## src/rtl/fp_toplama.sv

```systemverilog
// fp_toplama: multi-cycle IEEE-754 single-precision adder/subtractor.
// Optional round-to-nearest-even in YUVARLA when FP_TOPLAMA_YUVARLAMA_EN is defined.
module fp_toplama (
    input  logic        clk_i,
    input  logic        rst_ni,
    input  logic        gecerli_i,
    input  logic [31:0] x1_i,
    input  logic [31:0] x2_i,
    output logic        hazir_o,
    output logic [31:0] sonuc_o,
    output logic        gecerli_o
);

    typedef enum logic [2:0] {
        BOSTA,
        AYIR,
        HIZALA,
        TOPLA,
        NORMAL,
        YUVARLA,
        PAKETLE
    } durum_e;

    durum_e             durum_q, durum_d;
    logic [31:0]        a_q, a_d;
    logic [31:0]        b_q, b_d;
    logic               isaret_q, isaret_d;
    logic               cikar_q, cikar_d;
    logic               atla_q, atla_d;
    logic signed [9:0]  us_q, us_d;
    logic [27:0]        mb_q, mb_d;
    logic [27:0]        mk_q, mk_d;
    logic [4:0]         sayac_q, sayac_d;
    logic [31:0]        sonuc_q, sonuc_d;
    logic               gecerli_q, gecerli_d;

    logic               a_sifir;
    logic               b_sifir;
    logic               takas;
    logic [31:0]        buyuk;
    logic [31:0]        kucuk;
    logic [7:0]         fark;
    logic [27:0]        toplam;

    assign a_sifir = (a_q[30:23] == 8'd0);
    assign b_sifir = (b_q[30:23] == 8'd0);
    assign takas   = (b_q[30:0] > a_q[30:0]);
    assign buyuk   = takas ? b_q : a_q;
    assign kucuk   = takas ? a_q : b_q;
    assign fark    = buyuk[30:23] - kucuk[30:23];
    assign toplam  = cikar_q ? (mb_q - mk_q) : (mb_q + mk_q);

`ifdef FP_TOPLAMA_YUVARLAMA_EN
    logic               yuv_art;
    logic [27:0]        yuv_m;

    assign yuv_art = mb_q[2] & (mb_q[1] | mb_q[0] | mb_q[3]);
    assign yuv_m   = mb_q + {24'd0, yuv_art, 3'b000};
`endif

    assign hazir_o   = (durum_q == BOSTA);
    assign sonuc_o   = sonuc_q;
    assign gecerli_o = gecerli_q;

    // State and datapath registers, cleared asynchronously
    always_ff @(posedge clk_i or negedge rst_ni) begin
        if (!rst_ni) begin
            durum_q   <= BOSTA;
            a_q       <= 32'd0;
            b_q       <= 32'd0;
            isaret_q  <= 1'b0;
            cikar_q   <= 1'b0;
            atla_q    <= 1'b0;
            us_q      <= 10'sd0;
            mb_q      <= 28'd0;
            mk_q      <= 28'd0;
            sayac_q   <= 5'd0;
            sonuc_q   <= 32'd0;
            gecerli_q <= 1'b0;
        end else begin
            durum_q   <= durum_d;
            a_q       <= a_d;
            b_q       <= b_d;
            isaret_q  <= isaret_d;
            cikar_q   <= cikar_d;
            atla_q    <= atla_d;
            us_q      <= us_d;
            mb_q      <= mb_d;
            mk_q      <= mk_d;
            sayac_q   <= sayac_d;
            sonuc_q   <= sonuc_d;
            gecerli_q <= gecerli_d;
        end
    end

    // Next-state and datapath: one alignment or normalisation shift per cycle
    always_comb begin
        durum_d   = durum_q;
        a_d       = a_q;
        b_d       = b_q;
        isaret_d  = isaret_q;
        cikar_d   = cikar_q;
        atla_d    = atla_q;
        us_d      = us_q;
        mb_d      = mb_q;
        mk_d      = mk_q;
        sayac_d   = sayac_q;
        sonuc_d   = sonuc_q;
        gecerli_d = 1'b0;

        unique case (durum_q)
            BOSTA: begin
                if (gecerli_i) begin
                    a_d     = x1_i;
                    b_d     = x2_i;
                    atla_d  = 1'b0;
                    durum_d = AYIR;
                end
            end

            AYIR: begin
                if (a_sifir || b_sifir) begin
                    // Zero operand: the other one passes through unchanged
                    atla_d  = 1'b1;
                    durum_d = PAKETLE;
                    if (a_sifir && b_sifir) begin
                        a_d = {a_q[31] & b_q[31], 31'd0};
                    end else if (a_sifir) begin
                        a_d = b_q;
                    end
                end else begin
                    isaret_d = buyuk[31];
                    cikar_d  = buyuk[31] ^ kucuk[31];
                    us_d     = {2'b00, buyuk[30:23]};
                    mb_d     = {2'b01, buyuk[22:0], 3'b000};
                    mk_d     = {2'b01, kucuk[22:0], 3'b000};
                    sayac_d  = (fark > 8'd27) ? 5'd27 : fark[4:0];
                    durum_d  = (fark == 8'd0) ? TOPLA : HIZALA;
                end
            end

            HIZALA: begin
                mk_d    = {1'b0, mk_q[27:2], mk_q[1] | mk_q[0]};
                sayac_d = sayac_q - 5'd1;
                if (sayac_q == 5'd1) begin
                    durum_d = TOPLA;
                end
            end

            TOPLA: begin
                if (toplam == 28'd0) begin
                    isaret_d = 1'b0;
                    us_d     = 10'sd0;
                    mb_d     = 28'd0;
                    durum_d  = PAKETLE;
                end else begin
                    mb_d    = toplam;
                    durum_d = NORMAL;
                end
            end

            NORMAL: begin
                if (mb_q[27]) begin
                    mb_d    = {1'b0, mb_q[27:2], mb_q[1] | mb_q[0]};
                    us_d    = us_q + 10'sd1;
                    durum_d = YUVARLA;
                end else if (mb_q[26]) begin
                    durum_d = YUVARLA;
                end else begin
                    mb_d = {mb_q[26:0], 1'b0};
                    us_d = us_q - 10'sd1;
                end
            end

            YUVARLA: begin
`ifdef FP_TOPLAMA_YUVARLAMA_EN
                if (yuv_m[27]) begin
                    mb_d = {1'b0, yuv_m[27:2], yuv_m[1] | yuv_m[0]};
                    us_d = us_q + 10'sd1;
                end else begin
                    mb_d = yuv_m;
                end
`endif
                durum_d = PAKETLE;
            end

            PAKETLE: begin
                if (atla_q) begin
                    sonuc_d = a_q;
                end else if (us_q >= 10'sd255) begin
                    sonuc_d = {isaret_q, 8'hFF, 23'd0};
                end else if (us_q <= 10'sd0) begin
                    sonuc_d = 32'd0;
                end else begin
                    sonuc_d = {isaret_q, us_q[7:0], mb_q[25:3]};
                end
                gecerli_d = 1'b1;
                durum_d   = BOSTA;
            end

            default: begin
                durum_d = BOSTA;
            end
        endcase
    end

endmodule

```

## config.mk

```make
export PLATFORM = ihp-sg13g2
export DESIGN_NAME = fp_toplama
export DESIGN_NICKNAME = d
export VERILOG_FILES = /design/src/rtl/fp_toplama.sv
export SDC_FILE = /design/constraint.sdc
export NUM_CORES = 1
export LEC_CHECK = 0
export ABC_AREA = 0
export BUFFER_PORTS_ARGS = -buffer_cell sg13g2_buf_2
export CAP_MARGIN = 20
export CORE_ASPECT_RATIO = 0.6
export CORE_UTILIZATION = 55
export CTS_BUF_LIST = sg13g2_buf_2
export DETAILED_ROUTE_END_ITERATION = 16
export PLACE_DENSITY = 0.72
export SLEW_MARGIN = 40
export SYNTH_ARGS = -nofsm -noshare
export SYNTH_HDL_FRONTEND = slang
export SYNTH_SLANG_ARGS = --single-unit
```

## constraint.sdc

```tcl
create_clock -name clk_i -period 4.2 [get_ports clk_i]
set_clock_uncertainty 0.15 [all_clocks]
set_input_delay 0.63 -clock clk_i [delete_from_list [all_inputs] [get_ports clk_i]]
set_output_delay 0.63 -clock clk_i [all_outputs]
set_load 0.02 [all_outputs]
```

==> results of run 1 <==
## per-stage QoR
stage          hold slack [ns]  setup WS (ns)  cells  instance area, um2
2_1_floorplan           0.1291          1.101   2015               26760
3_3_place_gp            0.1211         0.5178   2026               26740
3_5_place_dp            0.1249         0.4142   2026               26740
4_1_cts                 0.1434         0.3498   2088               27250
5_1_grt                 0.1035       0.001192   2093               27300
6_report                0.1392         0.3067   2093               27300
## cell usage in the layout, fill, tap and decap left out
cell	instances
xor2_1	26
nor3_2	5
nor2b_1	48
nor2_1	124
a22oi_1	103
or3_2	1
or3_1	13
or4_1	9
nor4_2	7
nor4_1	26
and2_1	44
nand3_1	52
buf_4	2
nor3_1	57
nand3b_1	11
mux2_1	114
a21oi_1	124
nor2_2	3
a21oi_2	4
xnor2_1	71
and3_1	18
or2_1	27
inv_1	107
dfrbpq_1	173
buf_1	205
buf_2	150
nand2_1	164
a221oi_1	57
nand2b_2	1
nand2b_1	50
o21ai_1	227
a21o_1	34
nand4_1	30
and4_1	6
## worst paths after layout
path,endpoint,from
max,us_q[2],mk_q[2]
min,sonuc_o[1],sonuc_o[1]
max reg2reg,us_q[2],mk_q[2]
min reg2reg,sonuc_o[1],sonuc_o[1]
max in group asynchronous,b_q[5],rst_ni
min in group asynchronous,a_q[22],rst_ni
## sequential cells by signal, summed over array words and instances (netlist names)
signal     flops
a_q           32
atla_q         1
b_q           32
cikar_q        1
durum_q        3
gecerli_o      1
isaret_q       1
mb_q          28
mk_q          27
sayac_q        5
sonuc_o       32
us_q          10
## repair_timing
item | in CTS | in global routing
setup endpoints to repair | 0 | 5
hold endpoints to repair | 0 | 0
setup buffers | 0 | 5
## final cells by class
type / instances / area (um2)
sequential: 173 / 8475
timing repair buffer: 308 / 2433
fill: 2651 / 19960
clock buffer: 49 / 444.5
multi-input combinational: 1456 / 15370
clock inverter: 13 / 70.76
inverter: 94 / 511.7
## worst max-delay path, delay by kind of cell (launching register included)
kind	cells	cell delay, ns
buf+inv	1	0.24
simple gates	8	1.75
compound gates	8	1.32
flops	1	0.27
## metal layers
layer / wire (um) / part of all wire, %
Metal2: 25670 / 38
Metal3: 38090 / 57
Metal4: 2511 / 3.8
Metal5: 675 / 1.0
## cell families (layout without fill, tap and decap cells)
group           after synthesis  in the layout  share of synthesized area, %
flops                       173            173                         31.67
xor+xnor                     97             97                         5.262
mux                         114            114                         7.730
simple gates                696            696                         23.43
compound gates              549            549                         21.00
buf+inv                     386            464                         10.91
==> impl_metrics.py, run 1 <==
metrics = {
    "setup_path": {
        "path_common_cell": "a221oi_1",
        "critPathSlowestCell": "nor3_2",
        "cp-start-kind": "register",
        "path_max_fanout": 8,
        "cpPeakStageDelay_ns": 0.33,
        "cp-end-kind": "register",
        "reg2reg_slack_ns": 0.31,
        "critPathKind": "register to register",
        "worstPathArrival_ns": 4.06,
        "rr_worst_depth": 17,
        "crit_chain": "or4_1 -> nor3_2 -> buf_1 -> nand2_1 -> a221oi_1 -> a22oi_1 -> a21o_1 -> a22oi_1 -> a21o_1 -> a221oi_1 -> or3_2 -> a221oi_1 -> or3_1 -> nand4_1 -> nand2_1 -> nand3_1 -> o21ai_1",
        "required_ns": 4.36,
    },
    "floorplan": {
        "start_util_pct": 56.63,
        "taps": 0,
        "pin_count": 101,
        "die_area_um2": 65830,
        "rows": 44,
        "die-height_um": 205.9,
        "core_um2": 47260,
        "fp.dieW_um": 319.8,
    },
    "global_route": {
        "grtUsagemetal3_pct": 27.41,
        "grt_pass1_vias": 14717,
        "grt_pass1_wl_um": 100700,
        "grt_start_max_net_pins": 17,
        "grt_use_metal4_pct": 0.07264,
        "grt_antenna_before_repair": 0,
        "gr-total-overflow": 0,
        "grt.metal2_usage_pct": 23.96,
        "grt.busiest_layer": "Metal3",
        "track_usage_pct": 13.09,
    },
    "run": {
        "max-cap-violations": 0,
    },
    "timing": {
        "setup-tns-final_ns": 0,
        "min_period_ns": 3.893,
        "period_share_pct": 92.70,
        "slew-limit-headroom_pct": 73.33,
        "drv_slew": 0,
        "worst_pin_slew_ns": 0.6687,
        "final-hold-violation-count": 0,
        "finalSetupViolations": 0,
        "fmax_mhz": 256.9,
        "drv_fanout": 1,
        "rsz0062_at_grt": "no",
    },
    "detailed_routing": {
        "viasPerCell": 6.941,
        "drcViolationCount": 0,
        "dr_total_vias": 14527,
        "wire_per_inst_um": 31.99,
        "routed_wl_um": 66950,
        "first_pass_iters": 5,
        "drt_iter0_markers": 1075,
        "ant_nets": 0,
    },
    "logic_synthesis": {
        "avgSynthCellArea_um2": 13.28,
        "synth_warnings": 1,
        "syn_nets": 2082,
        "yosysSeqAreaShare_pct": 31.67,
        "postSynthCellCount": 2015,
        "ys_ff_latch": 173,
        "yosysMostFrequentCell": "buf_1",
        "netlist_area_um2": 26760,
        "ys_dominant_reg_cell": "dfrbpq_1",
        "synth.area.top_cells": "dfrbpq_1 (32%), mux2_1 (7.7%), o21ai_1 (7.7%)",
        "yosysUniqueCellTypes": 35,
        "yosys.area.top_type": "dfrbpq_1",
        "synthTopCellsByCount": "buf_1 (232), o21ai_1 (227), dfrbpq_1 (173)",
        "synth_top_area_share_pct": 31.67,
    },
    "clocking": {
        "insertion_delay_ns": 0.50,
        "clkTransAtPathRegs_ns": 0.08,
        "cts_hold_buf": 0,
        "cts_sinks": 173,
        "post_cts_resized": 0,
        "htreeDepth": 5,
        "clockRootBuffer": "buf_2",
        "cts_buffers": 49,
        "cts_tree": "done",
        "clockBufferDepth": 3,
    },
    "worst_hold_path": {
        "hold_depth": 2,
        "hold_path.class": "register to register",
    },
    "status": {
        "violations": "fanout limit",
        "outcome": "complete, but fails checks",
    },
    "layout": {
        "final_core_util_pct": 57.77,
        "syn_to_final_growth_pct": 2.020,
        "layout-drive-gt1-share_pct": 8.266,
        "n_antenna_cell": 0,
        "nNetsFinal": 2149,
    },
    "placed_design": {
        "globalplace.congestion": 0.5457,
        "io_buffers": 100,
        "hpwl_um": 54790,
    },
}
Power of run 1 is not shown: default switching activity piles up to over one toggle a cycle in this logic, so the estimate is an artifact.
==> inputs of run 2 (changes only) <==
Settings changed: CELL_PAD_IN_SITES_DETAIL_PLACEMENT set to 1, CELL_PAD_IN_SITES_GLOBAL_PLACEMENT set to 1, CORE_UTILIZATION 55 to 49, CTS_BUF_LIST sg13g2_buf_2 to sg13g2_buf_4 sg13g2_buf_8, PLACE_DENSITY 0.72 to 0.81.
==> impl_metrics.py, run 2 (same netlist as run 1, synthesis figures left out) <==
metrics = {
    "layout": {
        "final_common_cell": "o21ai_1",
        "num-fill-cells": 3893,
        "n_antenna_cell": 0,
        "layout-drive-gt1-share_pct": 8.429,
        "design_area_um2": 28070,
        "syn_to_final_growth_pct": 4.895,
        "nNetsFinal": 2156,
        "mostFrequentLayoutCells": "o21ai_1 (227), buf_1 (210), dfrbpq_1 (173)",
    },
    "global_route": {
        "grt_start_max_net_pins": 17,
        "grt_pass1_vias": 15564,
        "grt_antenna_before_repair": 0,
        "gr-total-overflow": 0,
        "track_usage_pct": 13.13,
        "grt_pass1_wl_um": 112800,
    },
    "detailed_routing": {
        "wire_per_inst_um": 35.80,
        "routed_wl_um": 75180,
        "first_pass_iters": 5,
        "ant_nets": 0,
        "viasPerCell": 7.132,
        "dr_total_vias": 14977,
        "drt_iter0_markers": 826,
        "drcViolationCount": 0,
    },
    "clocking": {
        "cts_sinks": 173,
        "insertion_delay_ns": 0.34,
        "cts_buffers": 49,
        "clockRootBuffer": "buf_8",
        "clockBufferDepth": 3,
        "htreeDepth": 5,
        "cts_tree": "done",
        "clkTransAtPathRegs_ns": 0.03,
    },
    "timing": {
        "fmax_mhz": 251.5,
        "hold_ws_ns": 0.1339,
        "drv_fanout": 1,
        "finalSetupViolations": 0,
        "setup-tns-final_ns": 0,
        "slew-limit-headroom_pct": 79.55,
        "worst_pin_slew_ns": 0.5126,
        "rsz0062_at_grt": "no",
        "final-hold-violation-count": 0,
        "period_share_pct": 94.67,
        "min_period_ns": 3.976,
        "drv_slew": 0,
    },
    "floorplan": {
        "taps": 0,
        "pin_count": 101,
        "fp.dieW_um": 336.7,
        "die_area_um2": 72740,
        "die-height_um": 216.0,
        "core_um2": 53550,
        "rows": 47,
        "start_util_pct": 49.97,
    },
    "worst_hold_path": {
        "hold_path.class": "register to register",
        "hp-start": "sonuc_o[12]",
    },
    "setup_path": {
        "crit_chain": "or4_1 -> nor3_2 -> nand3_1 -> and3_1 -> nor2_2 -> xnor2_1 -> nor4_2 -> a21oi_1 -> a221oi_1 -> or3_2 -> nand3b_1 -> a221oi_1 -> nand4_1 -> nand2_1 -> nand3_1 -> o21ai_1",
        "crit_path_start": "mk_q[2]",
        "worstPathArrival_ns": 4.00,
        "crit-reg2reg-launch": "mk_q[2]",
        "cp-start-kind": "register",
        "critPathSlowestCell": "or4_1",
        "cpPeakStageDelay_ns": 0.36,
        "cp-end-kind": "register",
        "required_ns": 4.23,
        "critical_path_buf_inv_count": 0,
        "critPathKind": "register to register",
        "crit_family": "simple AND/OR/NAND/NOR gates",
        "path_max_fanout": 8,
    },
    "placed_design": {
        "hpwl_um": 61130,
        "globalplace.congestion": 0.5523,
        "io_buffers": 100,
        "place_area_um2": 26810,
    },
    "run": {
        "max-cap-violations": 0,
    },
    "status": {
        "violations": "fanout limit",
        "outcome": "complete, but fails checks",
    },
}
## run 2: final timing paths
check                                   end  slack, ns  cells after the start
worst min register to register  sonuc_o[12]       0.13                      2
max in group asynchronous           mk_q[0]       2.47                      5
worst max register to register      us_q[4]       0.22                     16
worst min-delay path            sonuc_o[12]       0.13                      2
worst max-delay path                us_q[4]       0.22                     16
min in group asynchronous           a_q[31]       0.55                      2
## run 2: timing repair
item | 4_1_cts | 5_1_grt
endpoints found under the hold margin | 0 | 0
setup buffers | 0 | 3
endpoints found under the setup margin | 0 | 30
gates resized for setup | 0 | 2
hold buffers | 0 | 0
## run 2: layout make-up
type	instances	area [um2]	share of cell area (%)
repair buffers	315	2477	8.822
flip-flops and latches	173	8475	30.19
multi-input cells	1456	15380	54.80
inverters	94	511.7	1.823
clock inverters	13	70.76	0.2521
clock buffers	49	1156	4.117
## run 2: worst reg2reg max path: cells and delay by family, from the launching register on
kind                      cells  stage delay (ns)
and+or+nand+nor              11             2.41
AOI/OAI and AO/OA             4             0.86
DFF                           1             0.24
xor gates and xnor gates      1             0.19
## run 2: metal layers
| layer | GRT usage [%] | share of wire (%) | up-vias | wire length (um) |
|---|---|---|---|---|
| Metal1 | - | - | 7234 | - |
| Metal2 | 25.63 | 42 | 7255 | 31660 |
| Metal3 | 26.36 | 54 | 466 | 40930 |
| Metal4 | 0.1666 | 3.1 | 22 | 2364 |
| Metal5 | 0.04728 | 0.30 | - | 225 |
## run 2: stage by stage
step | worst slack, ns | util, % | cells
2_1_floorplan | 1.101 | - | 2015
3_5_place_dp | 0.2149 | 50.06 | 2035
3_3_place_gp | 0.3390 | 50.06 | 2035
6_report | 0.2238 | 52.42 | 2100
5_1_grt | 0.008896 | 52.42 | 2100
4_1_cts | 0.1458 | 52.35 | 2097
Power of run 2 is left out for the same reason.
==> inputs of run 3 (changes only) <==
Settings changed: CORE_ASPECT_RATIO 0.6 to not set, GPL_TIMING_DRIVEN set to 0, RECOVER_POWER set to 25.
==> impl_metrics.py, run 3 (same netlist as run 1, synthesis figures left out) <==
metrics = {
    "placed_design": {
        "globalplace.congestion": 0.5353,
        "io_buffers": 100,
        "hpwl_um": 67090,
    },
    "setup_path": {
        "cpPeakStageDelay_ns": 0.33,
        "crit_chain": "buf_8 -> buf_1 -> or3_1 -> a221oi_1 -> or2_1 -> buf_2 -> nand3b_1 -> a21o_1 -> a221oi_1 -> a21o_1 -> buf_4 -> a21oi_1 -> xnor2_1 -> nand4_1 -> nor4_1 -> and4_1 -> and4_1 -> a21oi_2 -> buf_8 -> buf_2 -> nand2b_2 -> mux2_1",
        "critical_path_buf_inv_count": 6,
        "worstPathArrival_ns": 4.06,
        "cp-end-kind": "register",
        "critPathSlowestCell": "a221oi_1",
        "critPathKind": "register to register",
        "path_max_fanout": 8,
        "rr_worst_depth": 22,
        "r2r_end": "us_q[0]",
        "crit-reg2reg-launch": "mk_q[0]",
        "required_ns": 4.25,
        "cp-start-kind": "register",
        "crit_family": "simple AND/OR/NAND/NOR gates",
        "reg2reg_slack_ns": 0.19,
    },
    "timing": {
        "final-hold-violation-count": 0,
        "hold_ws_ns": 0.1329,
        "slew-limit-headroom_pct": 85.50,
        "fmax_mhz": 249.3,
        "worst_pin_slew_ns": 0.3636,
        "min_period_ns": 4.011,
        "drv_slew": 0,
        "period_share_pct": 95.50,
        "rsz0062_at_grt": "yes",
        "finalSetupViolations": 0,
        "drv_fanout": 1,
    },
    "layout": {
        "n_antenna_cell": 0,
        "syn_to_final_growth_pct": 12.92,
        "final_core_util_pct": 56.18,
        "nNetsFinal": 2403,
        "layout-drive-gt1-share_pct": 9.459,
        "mostFrequentLayoutCells": "buf_1 (415), o21ai_1 (227), dfrbpq_1 (173)",
        "final_common_cell": "buf_1",
    },
    "detailed_routing": {
        "viasPerCell": 6.916,
        "ant_nets": 0,
        "drt_iter0_markers": 1131,
        "metal3_wirelength_um": 37350,
        "wire_per_inst_um": 34.84,
        "dr_total_vias": 16233,
        "first_pass_iters": 5,
        "wl_metal2_um": 38900,
        "drcViolationCount": 0,
        "dr_wl_metal4_um": 5371,
        "routed_wl_um": 81770,
    },
    "run": {
        "max-cap-violations": 0,
    },
    "clocking": {
        "clockBufferDepth": 3,
        "clkTransAtPathRegs_ns": 0.03,
        "cts_tree": "done",
        "insertion_delay_ns": 0.32,
        "cts_hold_buf": 0,
        "cts_buffers": 49,
        "cts_sinks": 173,
        "htreeDepth": 5,
        "clockRootBuffer": "buf_8",
    },
    "status": {
        "violations": "fanout limit",
        "outcome": "complete, but fails checks",
    },
    "global_route": {
        "grt_pass1_wl_um": 123100,
        "track_usage_pct": 14.75,
        "grt_start_max_net_pins": 17,
        "grt_pass1_vias": 16399,
        "gr-total-overflow": 0,
        "grt_antenna_before_repair": 0,
    },
    "worst_hold_path": {
        "hold_path.class": "register to register",
        "min_to": "sonuc_o[2]",
        "hp-start": "sonuc_o[2]",
        "hold_depth": 2,
    },
    "floorplan": {
        "rows": 61,
        "die-height_um": 268.7,
        "fp.dieW_um": 268.7,
        "core_um2": 53790,
        "start_util_pct": 49.75,
        "die_area_um2": 72200,
        "pin_count": 101,
        "taps": 0,
    },
}
## run 3: changes by cell type in the layout (fill, tap and decap cells not counted), moves of 2 or more
| cell | previous run | this run |
|---|---|---|
| buf_1 | 210 | 415 |
| buf_4 | 0 | 20 |
| buf_2 | 105 | 117 |
| buf_8 | 49 | 59 |
| nor4_1 | 25 | 23 |
| nor4_2 | 8 | 10 |
## run 3: area by class of cell
| class | instances | area [um2] |
|---|---|---|
| plain buffers | 292 | 2428 |
| clock buffers | 49 | 1156 |
| clock inverters | 13 | 70.76 |
| fillers | 3952 | 23570 |
| inverters | 94 | 513.5 |
| multi-input cells | 1456 | 15410 |
| flip-flops and latches | 173 | 8475 |
| repair buffers | 270 | 2172 |
## run 3: repair_timing
action | in CTS | in global routing
pin swaps | 3 | 10
setup buffers | 2 | 5
resized for setup | 17 | 9
setup endpoints to repair | 13 | 29
cloned | 0 | 0
hold endpoints to repair | 0 | 0
## run 3: how the worst max path moves through the flow
stage | endpoint | cells after the start | from
2_1_floorplan | us_q[0] | 24 | mk_q[2]
3_3_place_gp | us_q[0] | 20 | cikar_q
3_5_place_dp | us_q[0] | 28 | cikar_q
4_1_cts | us_q[0] | 27 | cikar_q
5_1_grt | us_q[0] | 24 | mk_q[1]
6_report | us_q[0] | 22 | mk_q[0]
## run 3: layer usage
| layer | global-route usage (%) | part of all wire, % |
|---|---|---|
| Metal2 | 35.60 | 48 |
| Metal3 | 23.94 | 46 |
| Metal4 | 0.5831 | 6.6 |
| Metal5 | 0.04761 | 0.18 |
## run 3: tightest hold or removal path: stages, from the launching register on
cell and delay [ns]:
dfrbpq_1 0.17, nand2_1 0.03, o21ai_1 0.04
## run 3: through the flow
stage                     area, um2  instances  setup slack, ns  setup TNS [ns]
after floorplan               26760       2015            1.101               0
after detailed placement      28850       2278          -0.9264          -9.624
after CTS                     30160       2342          0.03544               0
final                         30220       2347           0.1889               0
after global placement        27670       2115           0.4308               0
after global routing          30220       2347         -0.03382        -0.05118
Power of run 3 is left out for the same reason.
